**src/rtl/wb_arbiter.sv**
```systemverilog
// wb_arbiter: serialises ALU (valid/ready) and load (always accepted) results
// into at most one one-hot register write per cycle; loads win, ALU overflow waits in a one-entry buffer.
module wb_arbiter #(
    parameter int WIDTH    = 16,
    parameter int NREGS    = 16,
    parameter int AW       = 4,
    parameter bit ZERO_REG = 1'b0
) (
    input  logic             clk,
    input  logic             reset,
    input  logic             i_alu_valid,
    output logic             o_alu_ready,
    input  logic [AW-1:0]    i_alu_dest,
    input  logic [WIDTH-1:0] i_alu_data,
    input  logic             i_mem_valid,
    input  logic [AW-1:0]    i_mem_dest,
    input  logic [WIDTH-1:0] i_mem_data,
    output logic [NREGS-1:0] o_reg_en,
    output logic [WIDTH-1:0] o_reg_data,
    output logic             o_hold_full,
    output logic [15:0]      o_wr_count
);
    typedef enum logic {EMPTY, HELD} state_t;
    state_t           r_state;
    logic [AW-1:0]    r_hold_dest;
    logic [WIDTH-1:0] r_hold_data;
    logic [NREGS-1:0] r_reg_en;
    logic [WIDTH-1:0] r_reg_data;
    logic [15:0]      r_wr_count;
    logic             w_alu_xfer;
    logic             w_issue;
    logic             w_commit;
    logic [AW-1:0]    w_dest;
    logic [WIDTH-1:0] w_data;
    logic [NREGS-1:0] w_onehot;

    assign o_alu_ready = (r_state == EMPTY) && !reset;
    assign w_alu_xfer  = i_alu_valid && o_alu_ready;
    assign o_hold_full = (r_state == HELD);
    assign o_reg_en    = r_reg_en;
    assign o_reg_data  = r_reg_data;
    assign o_wr_count  = r_wr_count;

    // Priority: load > held entry > live ALU transfer
    always_comb begin
        w_issue  = i_mem_valid || (r_state == HELD) || w_alu_xfer;
        w_dest   = i_mem_valid ? i_mem_dest : (r_state == HELD) ? r_hold_dest : i_alu_dest;
        w_data   = i_mem_valid ? i_mem_data : (r_state == HELD) ? r_hold_data : i_alu_data;
        w_commit = w_issue && (int'(w_dest) < NREGS) && !(ZERO_REG && w_dest == '0);
        w_onehot = NREGS'(1) << w_dest;
    end

    always_ff @(posedge clk) begin
        if (reset) begin
            r_state     <= EMPTY;
            r_hold_dest <= '0;
            r_hold_data <= '0;
            r_reg_en    <= '0;
            r_reg_data  <= '0;
            r_wr_count  <= '0;
        end else begin
            r_state <= (i_mem_valid && ((r_state == HELD) || w_alu_xfer)) ? HELD : EMPTY;
            if (i_mem_valid && w_alu_xfer) begin
                r_hold_dest <= i_alu_dest;
                r_hold_data <= i_alu_data;
            end
            r_reg_en <= w_commit ? w_onehot : '0;
            if (w_issue)
                r_reg_data <= w_data;
            if (w_commit)
                r_wr_count <= r_wr_count + 16'd1;
        end
    end
endmodule

```
**config.mk**
```make
export PLATFORM = ihp-sg13g2
export DESIGN_NAME = wb_arbiter
export DESIGN_NICKNAME = d
export VERILOG_FILES = /design/src/rtl/wb_arbiter.sv
export SDC_FILE = /design/constraint.sdc
export NUM_CORES = 1
export LEC_CHECK = 0
export ABC_CLOCK_PERIOD_IN_PS = 1000
export BUFFER_PORTS_ARGS = -buffer_cell sg13g2_buf_2
export CORE_MARGIN = 20
export CORE_UTILIZATION = 47
export CTS_BUF_LIST = sg13g2_buf_2 sg13g2_buf_4 sg13g2_buf_8
export CTS_CLUSTER_SIZE = 7
export DETAILED_ROUTE_END_ITERATION = 12
export PLACE_DENSITY_LB_ADDON = 0.1
export SYNTH_ARGS = -nofsm -noshare
export SYNTH_HDL_FRONTEND = slang
export SYNTH_SLANG_ARGS = --single-unit
```
**constraint.sdc**
```tcl
create_clock -name clk -period 1 [get_ports clk]
set_input_delay 0 -clock clk [delete_from_list [all_inputs] [get_ports clk]]
set_output_delay 0 -clock clk [all_outputs]
set_load 0.01 [all_outputs]
```
==> results.cfg, run 1 <==
[placement]
dp_hpwl_um = 10400
gp_congestion = 0.524
placed_cell_area_sq_um = 7870
io_buffers = 93
placed_cells = 550
dp_slack_ps = -59.0

[timing]
finClkSkew_ps = 4.26
finalSetupViolations = 15
maxSlewHeadroom_pct = 92.4
fin_crit_sh_pct = 104
drv_fanout = 1
hold_viol_final = 0
rsz0062_at_grt = yes
slew_viol_final = 0
fin_setup_tns_ps = -414
worstMarginPinSlew_ps = 191
fmax_mhz = 959
worst_slack_ps = -42.7
period_minus_slack_ps = 1040

[run_status]
status = complete, but fails checks
violations = max-fanout violations, negative setup slack

[cells_and_area]
antenna_cells = 0
area.sequential_sq_um = 3390
fillers = 549
areaGrowthSynthToFinish_pct = 50.1
nNetsFinal = 661
finalNonFillerCells = 630
drive_gt1_share_pct = 29.0
final_area_sq_um = 9360
multiInputGateArea_sq_um = 2790

[route]
dr.pass1.iters = 4
drt-initial-drc-count = 181
routed_wl_um = 13900
drc_errors = 0
routed-via-count = 3172
avgViaCountPerCell = 5.03
wl_per_cell_um = 22.1
ant_nets = 0

[floorplan]
die_h_um = 155
core_area_sq_um = 12600
boundaryPins = 94
num_rows = 29
tap_cells = 0
die-area_sq_um = 24100
die_w_um = 155
floorplan.initialDensity_pct = 49.6

[clock_tree]
path_clk_slew_ps = 40
cts_buffer_depth = 2
cts_buffers = 17
clk_latency_ps = 330
cts_tree = built
cts.sinks = 69
cts_root_buf = buf_4
htree_levels = 4

[logic_synthesis]
ys_seq_area_share_pct = 54.2
synth_seq_cells = 69
syn_inst = 353
synth_top_cells_by_count = nand2_1, dfrbpq_1, a21oi_1, mux2_1, nor2_1
synth_warnings = 1
synth_area_leaders = dfrbpq_1, mux2_1, nand2_1
yosysTopAreaCell = dfrbpq_1
yosysUniqueCellTypes = 28
netlist_area_sq_um = 6230
synth_most_common_cell = nand2_1
syn_area_per_cell_sq_um = 17.7
yosys_most_used_dff = dfrbpq_1
yosysTopAreaCellShare_pct = 54.2

[power_and_ir_drop]
pwr_density_cell_nw_per_um2 = 716
p_leak_nw = 272
ir_drop_v = 0.00817

[global_route]
grt_usage_pct = 7.89
metal4_usage_pct = 0
gr-total-overflow = 0
grt_max_degree = 17
grt_busiest_layer = Metal2
grt_pass1_vias = 3362
gr-usage-metal2_pct = 20.3
use_metal3_pct = 12.3
grt_pass1_wl_um = 21100
antenna_found_initial = 0

[job]
max-cap-violations = 0

[setup_path]
cp_cell_sequence = buf_8 -> mux2_1 -> a21oi_2 -> nand3_1 -> buf_2 -> nor2_2
crit_family = flip-flops
start_kind = flip-flop
crit_slowest_cell = dfrbpq_2
critPathMaxStageDelay_ps = 220
cp_data_arrival_time_ps = 1260
crit_fanout = 7
required_ps = 1210
end_kind = flip-flop
critPathKind = reg2reg
critical_path_depth = 6
r2r_cells = 6
timing.critical_path.buf_inv = 2

[hold_path]
min_delay_path_depth = 6
min_path_type = in2reg
tightest hold or removal path, stage by stage:
cell     delay (ps)
buf_2            50
and2_1          100
a21oi_2          50
nand3_1          40
buf_4           100
nor2_1           30
stage by stage:
stage / util, % / total power, mW / hold WS, ps
6_report: 74.4 / 6.69 / 74.3
5_1_grt: 74.4 / 6.92 / 68.2
4_1_cts: 72.0 / 6.68 / 1.40
3_5_place_dp: 62.6 / 4.44 / 184
3_3_place_gp: 62.6 / 4.43 / 181
2_1_floorplan: - / 4.22 / 41.2
worst paths after layout:
path              slack (ps)                          to                       start
setup / recovery         -40      o_reg_en[5]$_SDFF_PP0_      o_hold_full$_SDFF_PP0_
hold / removal            70     o_reg_en[10]$_SDFF_PP0_               i_mem_dest[2]
setup reg to reg         -40      o_reg_en[5]$_SDFF_PP0_      o_hold_full$_SDFF_PP0_
hold reg to reg          290  o_reg_data[9]$_SDFFE_PP0P_  o_reg_data[9]$_SDFFE_PP0P_
final cells by class:
cell class | count | area share [%]
inverters | 6 | 0.349
multi-input cells | 258 | 29.9
clock buffers | 21 | 4.58
tie cells | 69 | 5.35
repair buffers | 196 | 23.0
clock inverters | 11 | 0.640
flip-flops and latches | 69 | 36.2
repair_timing:
action | in CTS | in global routing
setup endpoints to repair | 26 | 59
pin swaps | 4 | 19
hold endpoints to repair | 37 | 8
setup buffers | 5 | 4
resized for setup | 6 | 47
hold buffers | 38 | 2
gates cloned | 0 | 0
kinds of logic after synthesis:
group           after synthesis  synth area share [%]
simple gates                154                  20.1
flops                        69                  54.2
compound gates               56                  8.44
mux                          45                  13.1
buf+inv                      25                  3.29
xor+xnor                      3                 0.699
other cells                   1                 0.116
layout by cell type, fill, tap and decap left out, drive strengths merged, types with 11 or more instances in the layout:
cell type,n
buf,177
nand2,78
tiehi,69
dfrbpq,69
a21oi,46
mux2,45
dlygate4sd3,40
nor2,33
inv,17
nand3,11
report_power, final:
part	total, mW	internal (mW)	switching, mW
combinational	0.678	0.358	0.320
sequential	3.89	3.86	0.0296
clock	2.13	1.31	0.817
flip-flops by register name, indices dropped and copies added (netlist names):
name	flops
o_hold_full	1
o_reg_data	16
o_reg_en	16
o_wr_count	16
r_hold_data	16
r_hold_dest	4
layer usage:
layer | routed length [um] | up-vias
Metal5 | 0 | -
Metal4 | 301 | 0
Metal3 | 5950 | 56
Metal2 | 7700 | 1391
Metal1 | - | 1725
No activity file was read; power rests on OpenSTA's default activity.
==> run 2, diff against run 1 <==
--- a/config.mk
+++ b/config.mk
@@ -6,12 +6,12 @@
 export NUM_CORES = 1
 export LEC_CHECK = 0
 export ABC_CLOCK_PERIOD_IN_PS = 1000
-export BUFFER_PORTS_ARGS = -buffer_cell sg13g2_buf_2
 export CORE_MARGIN = 20
 export CORE_UTILIZATION = 47
 export CTS_BUF_LIST = sg13g2_buf_2 sg13g2_buf_4 sg13g2_buf_8
 export CTS_CLUSTER_SIZE = 7
 export DETAILED_ROUTE_END_ITERATION = 12
+export DONT_BUFFER_PORTS = 1
 export PLACE_DENSITY_LB_ADDON = 0.1
 export SYNTH_ARGS = -nofsm -noshare
 export SYNTH_HDL_FRONTEND = slang
==> run 2 against run 1 <==
Largest power group unchanged; flip-flop and latch count is the same; the run still ends with max-fanout violations, negative setup slack unresolved; via count shrank 7.1%; sequential power is essentially flat.
==> results.cfg, run 2 (same netlist as run 1, synthesis figures left out) <==
[route]
ant_nets = 0
routed_wl_um = 14100
dr.pass1.iters = 4
drc_errors = 0
wl_per_cell_um = 25.7
drt-initial-drc-count = 159
avgViaCountPerCell = 5.37
routed-via-count = 2947

[power_and_ir_drop]
p_leak_nw = 303
p_total_mw = 6.63
ir_drop_v = 0.0119
pwr_density_cell_nw_per_um2 = 751

[clock_tree]
cts_tree = built
clk_latency_ps = 330
cts.sinks = 69
cts_buffers = 17
cts_buffer_depth = 2
cts_root_buf = buf_4
htree_levels = 4
path_clk_slew_ps = 30

[cells_and_area]
areaGrowthSynthToFinish_pct = 41.5
final_cell_mix = nand2_1, tiehi, dfrbpq_1, dlygate4sd3_1, mux2_1
mostFrequentLayoutCell = nand2_1
antenna_cells = 0
nNetsFinal = 580
postLayoutCoreUtil_pct = 70.1
drive_gt1_share_pct = 17.9
fillers = 556

[setup_path]
cp_data_arrival_time_ps = 1240
timing.critical_path.buf_inv = 0
required_ps = 1220
start_kind = flip-flop
end_kind = flip-flop
critPathMaxStageDelay_ps = 230
critPathKind = reg2reg
r2r_setup_slack_ps = -20
crit_fanout = 6
crit_slowest_cell = a21o_2
cp_cell_sequence = nand4_1 -> a21o_2 -> nor4_2 -> mux2_1
crit_family = simple AND/OR/NAND/NOR gates

[floorplan]
num_rows = 29
tap_cells = 0
core_area_sq_um = 12600
boundaryPins = 94
die_h_um = 155
die_w_um = 155
die-area_sq_um = 24100
floorplan.initialDensity_pct = 49.6

[global_route]
grt_usage_pct = 7.67
metal4_usage_pct = 0
grt_pass1_wl_um = 20100
gr-total-overflow = 0
grt_max_degree = 68
gr-usage-metal2_pct = 19.5
grt_busiest_layer = Metal2
use_metal3_pct = 12.1
antenna_found_initial = 0
grt_pass1_vias = 2906

[timing]
worst_slack_ps = -21.2
drv_fanout = 2
fmax_mhz = 979
finalSetupViolations = 4
rsz0062_at_grt = yes
worstMarginPinSlew_ps = 190
period_minus_slack_ps = 1020
hold_viol_final = 0
finClkSkew_ps = 4.00
slew_viol_final = 0
maxSlewHeadroom_pct = 92.4
fin_crit_sh_pct = 102
fin_setup_tns_ps = -37.8

[job]
max-cap-violations = 0

[hold_path]
min_path_type = in2reg

[placement]
dp_hpwl_um = 9510
io_buffers = 0
gp_congestion = 0.523

[run_status]
status = complete, but fails checks
violations = max-fanout violations, negative setup slack
## run 2: cell count changes in the layout (fill, tap and decap cells not counted), moves of 2 or more
cell | before | now
buf_2 | 108 | 16
dlygate4sd3_1 | 40 | 55
buf_1 | 38 | 29
buf_4 | 7 | 9
buf_8 | 24 | 26
dfrbpq_1 | 63 | 61
dfrbpq_2 | 6 | 8
## run 2: layer usage
metal	vias up	wire length (um)
Metal4	0	441
Metal2	1332	7490
Metal1	1558	-
Metal3	57	6180
Metal5	-	0
## run 2: metrics by stage
stage	hold WS, ps	worst slack, ps	std cells	area, sq um
global route	22.7	-80.4	549	8820
global placement	104	-1.02	448	7040
detailed placement	97.8	-27.6	448	7040
floorplan	41.2	-41.6	421	6750
finish	17.5	-21.2	549	8820
CTS	-257	-6.02	519	8180
## run 2: final timing paths
path / startpoint / to / depth (start not counted)
max: o_wr_count[0]$_SDFFE_PP0P_ / o_wr_count[13]$_SDFFE_PP0P_ / 4
min: reset / r_hold_dest[1]$_SDFFE_PP0P_ / 5
max reg2reg: o_wr_count[0]$_SDFFE_PP0P_ / o_wr_count[13]$_SDFFE_PP0P_ / 4
min reg2reg: r_hold_data[12]$_SDFFE_PP0P_ / r_hold_data[12]$_SDFFE_PP0P_ / 2
## run 2: repair_timing
action,CTS,global route
hold buffers,37,19
endpoints found under the hold margin,69,58
setup buffers,2,12
resized for setup,5,45
pin swaps,3,24
setup endpoints to repair,9,58
## run 2: worst reg2reg max path, stage by stage (launching register included)
cell and delay, ps:
dfrbpq_2 190, nand4_1 140, a21o_2 230, nor4_2 170, mux2_1 190
## run 2: area by class of cell
type	count	area [sq um]	area share (%)
Timing Repair Buffer	115	1610	18.3
Tie cell	69	501	5.68
Sequential cell	69	3390	38.5
Inverter	6	32.7	0.370
Clock buffer	21	428	4.85
Clock inverter	11	59.9	0.679
Multi-Input combinational cell	258	2790	31.6
## run 2: power breakdown
group	switching [mW]	total, mW	internal, mW
registers	0.0496	3.91	3.86
clock network	0.820	2.13	1.31
logic	0.273	0.586	0.313
total	1.14	6.63	5.48
==> run 3, diff against run 2 <==
--- a/config.mk
+++ b/config.mk
@@ -6,6 +6,7 @@
 export NUM_CORES = 1
 export LEC_CHECK = 0
 export ABC_CLOCK_PERIOD_IN_PS = 1000
+export CORE_ASPECT_RATIO = 1.4
 export CORE_MARGIN = 20
 export CORE_UTILIZATION = 47
 export CTS_BUF_LIST = sg13g2_buf_2 sg13g2_buf_4 sg13g2_buf_8
==> run 3 against run 2 <==
The run still ends with max-fanout violations, negative setup slack unresolved; critical path depth grew 1; fmax fell by 2.3%; clock-buffer cell count unchanged; power down 0.80%; global-route usage shrank 0.31 points.
==> results.cfg, run 3 (same netlist as run 1, synthesis figures left out) <==
[run_status]
status = complete, but fails checks
violations = max-fanout violations, negative setup slack

[timing]
finalSetupViolations = 5
hold_viol_final = 0
rsz0062_at_grt = yes
worstMarginPinSlew_ps = 186
fmax_mhz = 957
fin_crit_sh_pct = 105
maxSlewHeadroom_pct = 92.6
drv_fanout = 2
finClkSkew_ps = 4.85
worst_slack_ps = -45.3
hold_ws_ps = 1.31
period_minus_slack_ps = 1050
slew_viol_final = 0

[clock_tree]
cts_tree = built
cts_buffers = 17
path_clk_slew_ps = 30
clk_latency_ps = 330
cts_root_buf = buf_4
cts.sinks = 69
htree_levels = 4
cts_buffer_depth = 2

[hold_path]
hold_start = i_alu_valid
worstHoldEndpoint = r_hold_data[9]$_SDFFE_PP0P_
min_path_type = in2reg
min_delay_path_depth = 4

[setup_path]
critPathKind = reg2reg
crit_fanout = 4
start_kind = flip-flop
rr_endpoint = o_wr_count[13]$_SDFFE_PP0P_
timing.rr.start = o_wr_count[5]$_SDFFE_PP0P_
cp_data_arrival_time_ps = 1260
r2r_cells = 5
r2r_setup_slack_ps = -50
required_ps = 1210
end_kind = flip-flop

[cells_and_area]
antenna_cells = 0
finalNonFillerCells = 539
final_cell_mix = nand2_1, tiehi, dfrbpq_1, dlygate4sd3_1, mux2_1
mostFrequentLayoutCell = nand2_1
nNetsFinal = 570
areaGrowthSynthToFinish_pct = 38.6
postLayoutCoreUtil_pct = 67.4
drive_gt1_share_pct = 13.5

[global_route]
grt_pass1_vias = 2761
grt_pass1_wl_um = 19400
gr-total-overflow = 0
metal4_usage_pct = 0
grt_usage_pct = 7.36
antenna_found_initial = 0
grt_max_degree = 68
grt_busiest_layer = Metal2
gr-usage-metal2_pct = 19.9
use_metal3_pct = 10.8

[route]
ant_nets = 0
wl_per_cell_um = 24.8
routed-via-count = 2805
drt-initial-drc-count = 71
dr.pass1.iters = 4
drc_errors = 0
routed_wl_um = 13300
avgViaCountPerCell = 5.20

[floorplan]
die_h_um = 176
num_rows = 35
core_area_sq_um = 12800
boundaryPins = 94
floorplan.initialDensity_pct = 48.6
die-area_sq_um = 24200
tap_cells = 0
die_w_um = 137

[placement]
io_buffers = 0
dp_hpwl_um = 9370
gp_congestion = 0.523
dp_slack_ps = -9.59
placed_cells = 442

[power_and_ir_drop]
p_seq_share_pct = 59.5
internal_power_mw = 5.47
swShare_pct = 16.8
comb_power_share_pct = 8.3
p_leak_nw = 322
power.switching_mw = 1.10
pwr_density_cell_nw_per_um2 = 761
p_total_mw = 6.57
ir_drop_v = 0.00654
clkPwrFrac_pct = 32.2

[job]
max-cap-violations = 0
## run 3: stage by stage
step	setup TNS, ps	area [sq um]
2_1_floorplan	-60.2	6750
3_3_place_gp	0	7000
3_5_place_dp	-20.1	7000
4_1_cts	0	7790
5_1_grt	-1170	8640
6_report	-122	8640
## run 3: worst max path at each step
| stage | endpoint | depth (start not counted) | slack (ps) | start |
|---|---|---|---|---|
| finish | o_wr_count[13]$_SDFFE_PP0P_ | 5 | -50 | o_wr_count[5]$_SDFFE_PP0P_ |
| global route | o_wr_count[13]$_SDFFE_PP0P_ | 5 | -70 | o_wr_count[5]$_SDFFE_PP0P_ |
| CTS | o_wr_count[13]$_SDFFE_PP0P_ | 4 | 2 | o_wr_count[3]$_SDFFE_PP0P_ |
| detailed placement | o_wr_count[13]$_SDFFE_PP0P_ | 4 | -10 | o_wr_count[3]$_SDFFE_PP0P_ |
| global placement | o_wr_count[11]$_SDFFE_PP0P_ | 5 | 6 | o_wr_count[7]$_SDFFE_PP0P_ |
| floorplan | o_wr_count[13]$_SDFFE_PP0P_ | 4 | -40 | o_wr_count[6]$_SDFFE_PP0P_ |
## run 3: layout make-up
cell class	count	area (sq um)
inverter	6	34.5
tie	69	501
fill	626	4190
clock buffer	21	428
sequential	69	3390
multi-input combinational	258	2710
clock inverter	11	59.9
timing repair buffer	105	1520
## run 3: power groups by stage
stage | clock network (mW) | logic, mW | registers (mW)
floorplan | 0 | 0.280 | 3.94
global placement | 0 | 0.352 | 3.95
global route | 2.30 | 0.599 | 3.91
detailed placement | 0 | 0.359 | 3.95
finish | 2.12 | 0.545 | 3.91
CTS | 2.18 | 0.396 | 3.91
## run 3: timing repair
item                                    4_1_cts  5_1_grt
pin swaps                                     0       15
resized for setup                             3       24
hold endpoints to repair                     69       64
endpoints found under the setup margin       10       59
hold buffers                                 17       39
setup buffers                                 1        8
## run 3: critical path, cell delays in order, from the launching register on
cell	delay (ps)
dfrbpq_2	180
and3_2	150
nand4_1	140
buf_2	140
nor4_2	130
mux2_1	190
## run 3: routing by layer
metal	up-vias	wire length, um	part of all wire [%]
Metal1	1535	-	-
Metal4	0	95	0.71
Metal3	26	5220	39
Metal5	-	0	0
Metal2	1244	8030	60
